## config.mk

```make
export PLATFORM = ihp-sg13g2
export DESIGN_NAME = cmp_zelg_serial
export DESIGN_NICKNAME = d
export VERILOG_FILES = /design/src/rtl/cmp_zelg_serial.sv
export SDC_FILE = /design/constraint.sdc
export NUM_CORES = 1
export LEC_CHECK = 0
export CAP_MARGIN = 20
export CORE_MARGIN = 17
export CORE_UTILIZATION = 40
export CTS_CLUSTER_DIAMETER = 120
export DETAILED_ROUTE_END_ITERATION = 6
export DONT_BUFFER_PORTS = 1
export HOLD_SLACK_MARGIN = 0.02
export PLACE_DENSITY = 0.58
export SETUP_SLACK_MARGIN = 0.5
export SYNTH_ARGS = -nofsm -noshare
export SYNTH_HDL_FRONTEND = slang
export SYNTH_SLANG_ARGS = --single-unit
```

## constraint.sdc

```tcl
create_clock -name i_clk -period 1.3 [get_ports i_clk]
set_input_delay 0.13 -clock i_clk [delete_from_list [all_inputs] [get_ports i_clk]]
set_output_delay 0.13 -clock i_clk [all_outputs]
set_load 0.02 [all_outputs]
```

## src/rtl/cmp_zelg_serial.sv

```systemverilog
// Bit-serial MSB-first magnitude comparator producing zero/equal/less/greater flags.
// Optional macro CMP_ZELG_SERIAL_EARLY_EXIT_EN ends the operation at the first differing bit.
module cmp_zelg_serial #(
    parameter int p_WIDTH = 8
) (
    input  logic               i_clk,
    input  logic               i_rst,
    input  logic               i_start,
    input  logic [p_WIDTH-1:0] iv_x,
    input  logic [p_WIDTH-1:0] iv_y,
    output logic               o_busy,
    output logic               o_done,
    output logic               o_zero,
    output logic               o_equal,
    output logic               o_less,
    output logic               o_greater
);

    localparam int CW = (p_WIDTH > 1) ? $clog2(p_WIDTH) : 1;

    typedef enum logic [1:0] {
        ST_IDLE,
        ST_RUN,
        ST_DONE
    } state_t;

    state_t             state_reg;
    logic [p_WIDTH-1:0] x_reg;
    logic [p_WIDTH-1:0] y_reg;
    logic [CW-1:0]      cnt_reg;
    logic               decided_reg;
    logic               less_reg;
    logic               zero_reg;

    logic bit_x;
    logic bit_y;
    logic diff;
    logic decided_next;
    logic less_next;
    logic zero_next;
    logic finish;

    // Decision for the bit currently at the MSB of the shift registers.
    always_comb begin
        bit_x        = x_reg[p_WIDTH-1];
        bit_y        = y_reg[p_WIDTH-1];
        diff         = bit_x ^ bit_y;
        decided_next = decided_reg | diff;
        less_next    = decided_reg ? less_reg : (~bit_x & bit_y);
        zero_next    = zero_reg & ~bit_x;
`ifdef CMP_ZELG_SERIAL_EARLY_EXIT_EN
        finish       = (cnt_reg == '0) || (diff && !decided_reg);
`else
        finish       = (cnt_reg == '0);
`endif
    end

    always_ff @(posedge i_clk or posedge i_rst) begin
        if (i_rst) begin
            state_reg   <= ST_IDLE;
            x_reg       <= '0;
            y_reg       <= '0;
            cnt_reg     <= '0;
            decided_reg <= 1'b0;
            less_reg    <= 1'b0;
            zero_reg    <= 1'b0;
            o_busy      <= 1'b0;
            o_done      <= 1'b0;
            o_zero      <= 1'b0;
            o_equal     <= 1'b0;
            o_less      <= 1'b0;
            o_greater   <= 1'b0;
        end else begin
            case (state_reg)
                ST_IDLE: begin
                    o_done <= 1'b0;
                    if (i_start) begin
                        state_reg   <= ST_RUN;
                        x_reg       <= iv_x;
                        y_reg       <= iv_y;
                        cnt_reg     <= CW'(p_WIDTH - 1);
                        decided_reg <= 1'b0;
                        less_reg    <= 1'b0;
                        zero_reg    <= 1'b1;
                        o_busy      <= 1'b1;
                    end
                end
                ST_RUN: begin
                    x_reg       <= x_reg << 1;
                    y_reg       <= y_reg << 1;
                    cnt_reg     <= cnt_reg - CW'(1);
                    decided_reg <= decided_next;
                    less_reg    <= less_next;
                    zero_reg    <= zero_next;
                    if (finish) begin
                        // Flags change only here, on the edge entering DONE.
                        state_reg <= ST_DONE;
                        o_busy    <= 1'b0;
                        o_done    <= 1'b1;
                        o_equal   <= ~decided_next;
                        o_zero    <= ~decided_next & zero_next;
                        o_less    <= decided_next & less_next;
                        o_greater <= decided_next & ~less_next;
                    end
                end
                ST_DONE: begin
                    state_reg <= ST_IDLE;
                    o_done    <= 1'b0;
                end
                default: begin
                    state_reg <= ST_IDLE;
                    o_busy    <= 1'b0;
                    o_done    <= 1'b0;
                end
            endcase
        end
    end

endmodule

```

======== Yosys cells after proc, flatten, opt, wreduce, memory -nomap -nowiden ========
Index checks and enable logic that the tools add are counted.
cells by class
  add/sub/neg operators ................... 1
  eq/ne operators ......................... 4
  multiplexer cells ....................... 19
  bitwise gates (word level) .............. 11
  reduce and logical (&&, ||, !) cells .... 7
operators with widths
  cell                   number
  $pmux W8 S2            2
  $mux W8                2
  $mux W1                6
  $pmux W1 S2            3
  $pmux W3 S2            1
  $reduce_and A2 Y1      3
  $and A1 B1 Y1          5
  $mux W2                2
  $ne A2 B2 Y1 const B   2
  $not A1 Y1             4
  $pmux W2 S2            1
  $logic_not A3 Y1       1
  $mux W3                1
  $pmux W1 S3            1
  $reduce_and A3 Y1      1
  $sub A3 B1 Y3 const B  1
  $eq A2 B1 Y1 const B   1
  $eq A2 B2 Y1 const B   1
  $logic_not A2 Y1       1
  $reduce_bool A2 Y1     1
  $or A1 B1 Y1           1
  $xor A1 B1 Y1          1
word-level totals
  register bits ........................... 30
  logic and storage cells ................. 55

======== Logic depth before layout (Yosys ltp) ========
Gate-level depths: netlist (run 1).
  depth in word-level cells ............... 5
  gate-level depth with buffers ........... 5
  depth with buffers taken out ............ 3

======== Worst setup path before layout (run 1) ========
OpenSTA, ideal clock, no wires.
  kind .................................... register to register
  start ................................... register state_reg[0]
  end ..................................... register o_equal
  setup time .............................. 122 ps
  arrival time ............................ 726 ps
  required time ........................... 1,178 ps
  setup slack ............................. 452 ps
  stages on the path, launching flop included .. 5
  path buffers ............................ 1
  cell sequence ........................... dfrbpq_1 nor2b_2 and2_1 buf_8 mux2_1
between the ends
  cells in the longest elaborated chain, start to end .. 2
ends and longest elaborated chain
  item                                line  RTL
  from (decl)                         27    state_t state_reg;
  from (signal assigned)              60    state_reg <= ST_IDLE;
  from (signal assigned)              78    state_reg <= ST_RUN;
  from (signal assigned)              97    state_reg <= ST_DONE;
  $eq A2 B1 Y1                        74    case (state_reg)
  $reduce_and A2 Y1 (no source line)  n/a
  to (signal assigned)                100   o_equal <= ~decided_next;
  to (decl)                           14    output logic o_equal,
Every way passes these cells.
A chain may end at the register's enable or synchronous reset.

======== Worst setup path after layout (run 1) ========
  start ................................... register state_reg[1]
  end ..................................... register x_reg[4]
between the ends
  cells in the longest elaborated chain, start to end .. 3
  elaborated cells on any way between the ends .. 6
ends and longest elaborated chain
  item                                                                        line  RTL
  $eq A2 B1 Y1 / $logic_not A2 Y1 (equally long branches)                     74
  $reduce_bool A2 Y1 (no source line) / $ne A2 B2 Y1 (equally long branches)  n/a
  $reduce_and A2 Y1 (no source line)                                          n/a
  to (signal assigned)                                                        79    x_reg <= iv_x;
  to (signal assigned)                                                        89    x_reg <= x_reg << 1;
  to (decl)                                                                   28    logic [p_WIDTH-1:0] x_reg;
Parallel ways exist; a longest one is shown, timed or not.

==> impl_metrics.env, run 1 <==
export IMPL_end_kind="register"
export IMPL_drv_slew=0
export IMPL_drv_fanout=0
export IMPL_die_w_um=115
export IMPL_gp_congestion=0.465
export IMPL_ys_ff_latch=30
export IMPL_p_leak_nw=210
export IMPL_switching_share=0.232
export IMPL_p_comb_frac=0.261
export IMPL_p_switching_mw=0.786
export IMPL_worstPathRequired_ps=1410
export IMPL_synthesis_nets=136
export IMPL_pwr_share_seq=0.580
export IMPL_htree_levels=3
export IMPL_synthMuxAreaShare=0.223
export IMPL_startpoint_type="register"
export IMPL_postRouteAntennaNets=0
export IMPL_coreArea_mm2=0.00606
export IMPL_portBuffers=0
export IMPL_finalHoldViolations=0
export IMPL_period_needed_ps=840
export IMPL_taps=0
export IMPL_via_per_inst=6.20
export IMPL_dp_hpwl_mm=3.02
export IMPL_finalSetupTns_ps=0
export IMPL_power_density_mw_per_mm2=1140
export IMPL_design_portCount=25
export IMPL_grt_usage=0.0515
export IMPL_syn_cell_area_mm2=0.00261
export IMPL_die_area_mm2=0.0132
export IMPL_syn_inst=117
export IMPL_status="complete, no violations"
export IMPL_yosysWarnings=1
export IMPL_hp_class="in2reg"
export IMPL_vias=955
export IMPL_metal3WireLength_mm=1.84
export IMPL_drt_iter0_drc=54
export IMPL_slew_headroom=0.902
export IMPL_clk_pin_slew_ps=40
export IMPL_numCtsBuffers=9
export IMPL_synth_comb_area_leader="multiplexers"
export IMPL_yosysSeqAreaShare=0.564
export IMPL_grt_pass1_vias=1035
export IMPL_synth_compound_area_frac=0.0695
export IMPL_fin_skew_ps=6.57
export IMPL_antenna_found_initial=0
export IMPL_synth_cell_types=22
export IMPL_synth_xor_area_share=0
export IMPL_setup_violations_final=0
export IMPL_fin_cells=154
export IMPL_ir_drop_mv=6.35
export IMPL_fillCellCount=348
export IMPL_crit_arrival_ps=950
export IMPL_detail_route_wl_per_cell_um=28.1
export IMPL_postCtsHoldBufs=0
export IMPL_tightest_slew_ps=247
export IMPL_clk_latency_ps=220
export IMPL_cts_sinks=30
export IMPL_start_util=0.430
export IMPL_path_max_fanout=8
export IMPL_root_buffer="buf_4"
export IMPL_internal_power_mw=2.60
export IMPL_syn2layout_area_growth_pct=14.1
export IMPL_grt_max_degree=9
export IMPL_fp_row_count=20
export IMPL_final_nets=168
export IMPL_cts_tree="done"
export IMPL_syn_area_per_cell_um2=22.3
export IMPL_drt_first_pass_iters=3
export IMPL_fmax_mhz=1190
export IMPL_drc=0
export IMPL_clkPwrFrac=0.159
export IMPL_dp_cells=122
export IMPL_min_period_over_period=0.646
export IMPL_cts_buffer_depth=2
export IMPL_cap_violations=0
export IMPL_rsz0062_at_grt="true"
export IMPL_diodes=0
export IMPL_routed_wl_metal4_um=7
export IMPL_routed_wl_mm=4.33
export IMPL_path_class="reg2reg"
export IMPL_yosys_area_share_simple=0.0870
export IMPL_die_y_um=115
export IMPL_grt_remaining_overflow=0
export IMPL_drive_above_1_share=0.214
export IMPL_drt_metal2_wl_mm=2.48
export IMPL_grt_pass1_wl_mm=6.97
## power by group through the flow
| stage | Clock, mW | Combinational, mW | Sequential, mW |
|---|---|---|---|
| after detailed placement | 0 | 0.742 | 1.99 |
| after floorplan | 0 | 0.710 | 1.92 |
| after global placement | 0 | 0.725 | 1.98 |
| final | 0.539 | 0.884 | 1.96 |
| after CTS | 0.551 | 0.850 | 1.97 |
| after global routing | 0.591 | 0.977 | 2.00 |
## cell usage in the layout, fill, tap and decap left out, types with 2 or more instances in the layout
cell	instances
mux2_1	31
dfrbpq_1	25
buf_1	21
buf_4	11
a21oi_1	9
inv_1	8
o21ai_1	6
dfrbpq_2	5
nor2b_1	4
nor2_1	4
buf_8	4
buf_2	4
nand2_1	3
a22oi_1	3
nor2b_2	2
nand2b_2	2
## synthesized netlist by cell type (all sizes together)
cell type,n,area (um^2)
nand3,1,9.07
nor4,1,10.9
and2,2,18.1
inv,7,38.1
a21oi,9,81.6
and3,1,12.7
dfrbpq,30,1470
o21ai,6,54.4
nand2b,3,27.2
mux2,32,582
nor2b,6,61.7
nor3,2,25.4
nand2,3,21.8
a22oi,3,32.5
buf,5,109
nor2,5,39.9
a21o,1,12.7
## what timing repair did
item	in CTS	in global routing
endpoints found under the hold margin	0	0
pin swaps	5	2
setup endpoints to repair	26	26
setup buffers	10	6
resized for setup	9	9
## stage by stage
stage	utilization	setup WS [ps]	hold WS (ps)	area [um^2]	power, mW
after floorplan	-	487	261	2640	2.63
after global placement	0.428	358	278	2590	2.70
after detailed placement	0.428	314	275	2590	2.73
after CTS	0.478	449	59.5	2900	3.37
after global routing	0.491	405	64.5	2980	3.57
final	0.491	460	69.5	2980	3.39
## metal layers
metal   up-vias  track usage  share of wire
Metal3        4       0.0785           0.43
Metal5        -            0              0
Metal1      504            -              -
Metal2      447        0.134           0.57
Metal4        0            0         0.0016
## logic make-up (layout without fill, tap and decap cells)
group | after synthesis | after routing
compound gates | 19 | 19
buf+inv | 12 | 49
flops | 30 | 30
mux | 32 | 32
simple gates | 24 | 24
## area by class of cell
| cell class | instances | area [um^2] | share of cell area |
|---|---|---|---|
| repair buffers | 26 | 276 | 0.0927 |
| inverters | 7 | 39.9 | 0.0134 |
| clock inverters | 2 | 10.9 | 0.00366 |
| clock buffers | 14 | 167 | 0.0561 |
| flip-flops and latches | 30 | 1480 | 0.497 |
| multi-input cells | 75 | 1000 | 0.337 |
## critical path: stages (launching register included)
cell      delay, ps
dfrbpq_2        200
nor2b_2         120
buf_8           130
mux2_1          160
mux2_1          110
## final timing paths
check                           depth (start not counted)                startpoint  slack [ps]                    to
worst max-delay path                                    4  state_reg[1]$_DFFE_PP0P_         460  x_reg[4]$_DFFE_PP0P_
worst min-delay path                                    2                   iv_y[0]          70  y_reg[0]$_DFFE_PP0P_
worst max register to register                          4  state_reg[1]$_DFFE_PP0P_         460  x_reg[4]$_DFFE_PP0P_
worst min register to register                          2      zero_reg$_DFFE_PP0P_         280  zero_reg$_DFFE_PP0P_
max in group asynchronous                               2                     i_rst         880    o_zero$_DFFE_PP0P_
min in group asynchronous                               1                     i_rst         100    o_busy$_DFFE_PP0P_
Note: power is estimated with default switching activity, not from simulation.
==> inputs of run 2 (changes only) <==
==> constraint.sdc (replaced) <==
create_clock -name i_clk -period 0.9 [get_ports i_clk]
set_input_delay 0.09 -clock i_clk [delete_from_list [all_inputs] [get_ports i_clk]]
set_output_delay 0.09 -clock i_clk [all_outputs]
set_load 0.02 [all_outputs]
==> run 2 against run 1 <==
  * Routed wire length down 5.0%
  * Critical path depth is the same
  * Power grew 49%
  * Highest routed layer unchanged
==> impl_metrics.env, run 2 (synthesis results as in run 1) <==
export IMPL_htree_levels=3
export IMPL_via_per_inst=5.97
export IMPL_routed_wl_mm=4.12
export IMPL_detail_route_wl_per_cell_um=26.4
export IMPL_layout_commonest_cell="mux2_1"
export IMPL_grt_pass1_vias=1034
export IMPL_final_cell_mix="31 x mux2_1, 23 x buf_1, 19 x dfrbpq_1"
export IMPL_crit_slowest_cell="dfrbpq_2"
export IMPL_setup_violations_final=0
export IMPL_finalSetupTns_ps=0
export IMPL_fin_skew_ps=7.64
export IMPL_drv_fanout=0
export IMPL_path_class="reg2reg"
export IMPL_slew_headroom=0.915
export IMPL_antenna_found_initial=0
export IMPL_vias=931
export IMPL_status="complete, no violations"
export IMPL_syn2layout_area_growth_pct=18.2
export IMPL_hp_class="in2async"
export IMPL_period_needed_ps=844
export IMPL_drc=0
export IMPL_path_max_fanout=7
export IMPL_root_buffer="buf_4"
export IMPL_dpl_cell_area_mm2=0.00262
export IMPL_hold_worst_slack_ps=22.3
export IMPL_final_area_mm2=0.00308
export IMPL_drt_first_pass_iters=4
export IMPL_min_period_over_period=0.938
export IMPL_grt_remaining_overflow=0
export IMPL_utilization=0.508
export IMPL_dp_cells=125
export IMPL_diodes=0
export IMPL_startpoint_type="register"
export IMPL_drive_above_1_share=0.308
export IMPL_grt_max_degree=9
export IMPL_numCtsBuffers=9
export IMPL_die_area_mm2=0.0132
export IMPL_cts_sinks=30
export IMPL_finalHoldViolations=0
export IMPL_dp_hpwl_mm=2.92
export IMPL_postRouteAntennaNets=0
export IMPL_total_power_mw=5.05
export IMPL_cts_buffer_depth=2
export IMPL_design_portCount=25
export IMPL_start_util=0.430
export IMPL_cts_tree="done"
export IMPL_tightest_slew_ps=214
export IMPL_cp_slowest_stage_delay_ps=210
export IMPL_coreArea_mm2=0.00606
export IMPL_path_buf_inv=1
export IMPL_crit_arrival_ps=940
export IMPL_fp_row_count=20
export IMPL_fin_cells=156
export IMPL_grt_pass1_wl_mm=6.67
export IMPL_p_leak_nw=205
export IMPL_die_y_um=115
export IMPL_cp_top_family="multiplexers"
export IMPL_power_density_mw_per_mm2=1640
export IMPL_clk_latency_ps=220
export IMPL_end_kind="register"
export IMPL_cap_violations=0
export IMPL_fillCellCount=349
export IMPL_rsz0062_at_grt="true"
export IMPL_pre_cts_slack_ps=37.4
export IMPL_setup_slack_ps=55.5
export IMPL_fmax_mhz=1180
export IMPL_crit_top_cell="mux2_1"
export IMPL_taps=0
export IMPL_drt_iter0_drc=56
export IMPL_clk_pin_slew_ps=40
export IMPL_portBuffers=0
export IMPL_crit_chain="nor2b_2 -> buf_8 -> mux2_1 -> mux2_1"
export IMPL_drv_slew=0
export IMPL_final_nets=172
export IMPL_worstPathRequired_ps=1000
export IMPL_ir_drop_mv=14.4
export IMPL_grt_usage=0.0495
export IMPL_gp_congestion=0.484
export IMPL_die_w_um=115
[run 2: worst paths after layout]
| kind | start | endpoint | slack, ps | cells after the start |
|---|---|---|---|---|
| max | state_reg[1]$_DFFE_PP0P_ | x_reg[2]$_DFFE_PP0P_ | 60 | 4 |
| min | i_rst | y_reg[0]$_DFFE_PP0P_ | 20 | 1 |
| max reg2reg | state_reg[1]$_DFFE_PP0P_ | x_reg[2]$_DFFE_PP0P_ | 60 | 4 |
| min reg2reg | zero_reg$_DFFE_PP0P_ | zero_reg$_DFFE_PP0P_ | 300 | 2 |
| max in group asynchronous | i_rst | cnt_reg[2]$_DFFE_PP0P_ | 600 | 2 |
| min in group i_clk | iv_y[0] | y_reg[0]$_DFFE_PP0P_ | 20 | 2 |
[run 2: repair_timing]
action,in CTS,in global routing
endpoints found under the hold margin,3,6
resized for setup,25,7
setup endpoints to repair,36,36
setup buffers,10,7
pin swaps,3,2
[run 2: where the power goes]
part | total, mW | internal, mW | switching (mW)
sequential | 2.85 | 2.55 | 0.298
combinational | 1.46 | 0.914 | 0.548
clock | 0.739 | 0.409 | 0.330
[run 2: per-layer routing]
layer / wire length (um) / track usage
Metal3: 1890 / 0.0816
Metal4: 45 / 0
Metal2: 2180 / 0.121
Metal5: 0 / 0
[run 2: final cells by class]
cell class                      count  area, um^2  share of cell area
Timing Repair Buffer               30         337               0.110
Sequential cell                    30        1490               0.484
Clock buffer                       12         152              0.0495
Clock inverter                      2        10.9             0.00353
Multi-Input combinational cell     75        1050               0.340
Inverter                            7        43.5              0.0141
==> inputs of run 3 (changes only) <==
--- a/config.mk
+++ b/config.mk
@@ -12,6 +12,7 @@
 export DETAILED_ROUTE_END_ITERATION = 6
 export DONT_BUFFER_PORTS = 1
 export HOLD_SLACK_MARGIN = 0.02
+export MAX_ROUTING_LAYER = Metal4
 export PLACE_DENSITY = 0.58
 export SETUP_SLACK_MARGIN = 0.5
 export SYNTH_ARGS = -nofsm -noshare
==> run 3 against run 2 <==
  * Global-route usage is 1.9 points higher
  * Largest cell class unchanged
  * Clock skew about the same
  * First-iteration DRC count fell by 11%
  * Non-clock buffer count stayed put
  * Hold slack better by 0.93 ps
==> impl_metrics.env, run 3 (synthesis results as in run 1) <==
export IMPL_status="complete, no violations"
export IMPL_path_buf_inv=1
export IMPL_die_w_um=115
export IMPL_cap_violations=0
export IMPL_finalSetupTns_ps=0
export IMPL_busiest_layer="Metal2"
export IMPL_cts_buffer_depth=2
export IMPL_metal2_usage=0.120
export IMPL_setup_slack_ps=59.7
export IMPL_dp_hpwl_mm=2.92
export IMPL_grt_remaining_overflow=0
export IMPL_finalHoldViolations=0
export IMPL_grt_pass1_vias=1045
export IMPL_detail_route_wl_per_cell_um=26.3
export IMPL_p_switching_mw=1.17
export IMPL_ir_drop_mv=14.4
export IMPL_postRouteAntennaNets=0
export IMPL_vias=934
export IMPL_hold_worst_slack_ps=23.2
export IMPL_coreArea_mm2=0.00606
export IMPL_grt_usage=0.0685
export IMPL_dpl_cell_area_mm2=0.00262
export IMPL_pwr_share_seq=0.565
export IMPL_crit_arrival_ps=940
export IMPL_drv_fanout=0
export IMPL_rsz0062_at_grt="true"
export IMPL_hp_class="in2async"
export IMPL_tightest_slew_ps=213
export IMPL_diodes=0
export IMPL_drv_slew=0
export IMPL_pre_cts_slack_ps=37.4
export IMPL_taps=0
export IMPL_portBuffers=0
export IMPL_startpoint_type="register"
export IMPL_final_nets=172
export IMPL_drive_above_1_share=0.308
export IMPL_grt_pass1_wl_mm=6.65
export IMPL_internal_power_mw=3.88
export IMPL_drt_iter0_drc=50
export IMPL_cp_slowest_stage_delay_ps=200
export IMPL_switching_share=0.232
export IMPL_numCtsBuffers=9
export IMPL_fmax_mhz=1190
export IMPL_design_portCount=25
export IMPL_setup_violations_final=0
export IMPL_drc=0
export IMPL_gp_congestion=0.598
export IMPL_end_kind="register"
export IMPL_path_max_fanout=7
export IMPL_crit_slowest_cell="dfrbpq_2"
export IMPL_power_density_mw_per_mm2=1640
export IMPL_htree_levels=3
export IMPL_min_period_over_period=0.934
export IMPL_grt_max_degree=9
export IMPL_crit_top_cell="mux2_1"
export IMPL_grt_util_metal3=0.0816
export IMPL_final_area_mm2=0.00308
export IMPL_slew_headroom=0.915
export IMPL_start_util=0.430
export IMPL_drt_first_pass_iters=4
export IMPL_via_per_inst=5.99
export IMPL_final_cell_mix="31 x mux2_1, 23 x buf_1, 19 x dfrbpq_1"
export IMPL_die_y_um=115
export IMPL_p_leak_nw=205
export IMPL_period_needed_ps=840
export IMPL_die_area_mm2=0.0132
export IMPL_cp_top_family="multiplexers"
export IMPL_cts_sinks=30
export IMPL_worstPathRequired_ps=1000
export IMPL_p_comb_frac=0.289
export IMPL_total_power_mw=5.05
export IMPL_clk_pin_slew_ps=40
export IMPL_fp_row_count=20
export IMPL_root_buffer="buf_4"
export IMPL_clk_latency_ps=220
export IMPL_layout_commonest_cell="mux2_1"
export IMPL_routed_wl_mm=4.11
export IMPL_fillCellCount=349
export IMPL_grtUsagemetal4=0
export IMPL_clkPwrFrac=0.146
export IMPL_crit_chain="nor2b_2 -> buf_8 -> mux2_1 -> mux2_1"
export IMPL_fin_skew_ps=7.57
export IMPL_syn2layout_area_growth_pct=18.2
export IMPL_path_class="reg2reg"
export IMPL_cts_tree="done"
export IMPL_antenna_found_initial=0
==> run 3: cell counts in the layout (fill, tap and decap cells not counted) <==
Identical to the previous run, type by type.
==> run 3: metal layers <==
metal,part of all wire,routed length (um),up-vias
Metal5,0,0,-
Metal4,0.013,54,0
Metal3,0.46,1890,12
Metal2,0.53,2160,407
Metal1,-,-,515
==> run 3: worst paths after layout <==
kind                            cells past startpoint                      from  slack (ps)                      to
worst max register to register                      4  state_reg[1]$_DFFE_PP0P_          60    x_reg[2]$_DFFE_PP0P_
worst min register to register                      2      zero_reg$_DFFE_PP0P_         300    zero_reg$_DFFE_PP0P_
worst max-delay path                                4  state_reg[1]$_DFFE_PP0P_          60    x_reg[2]$_DFFE_PP0P_
worst min-delay path                                1                     i_rst          20    y_reg[0]$_DFFE_PP0P_
max in group asynchronous                           2                     i_rst         600  cnt_reg[2]$_DFFE_PP0P_
min in group i_clk                                  2                   iv_y[0]          20    y_reg[0]$_DFFE_PP0P_
==> run 3: what timing repair did <==
action,in CTS,in global routing
setup endpoints to repair,36,36
resized for setup,25,7
setup buffers,10,7
pin swaps,3,2
hold endpoints to repair,3,6
==> run 3: power by group through the flow <==
stage	clock network, mW	registers (mW)	logic (mW)
6_report	0.737	2.85	1.46
5_1_grt	0.835	2.91	1.60
3_5_place_dp	0	2.86	1.09
2_1_floorplan	0	2.78	1.11
4_1_cts	0.758	2.86	1.38
3_3_place_gp	0	2.86	1.08
==> run 3: stage by stage <==
step | cells | util
5_1_grt | 156 | 0.508
6_report | 156 | 0.508
2_1_floorplan | 117 | -
4_1_cts | 149 | 0.496
3_3_place_gp | 125 | 0.432
3_5_place_dp | 125 | 0.432
==> run 3: layout make-up <==
class | instances | area, um^2 | share of cell area
sequential | 30 | 1490 | 0.484
multi-input combinational | 75 | 1050 | 0.340
timing repair buffer | 30 | 337 | 0.110
clock buffer | 12 | 152 | 0.0495
inverter | 7 | 43.5 | 0.0141
clock inverter | 2 | 10.9 | 0.00353
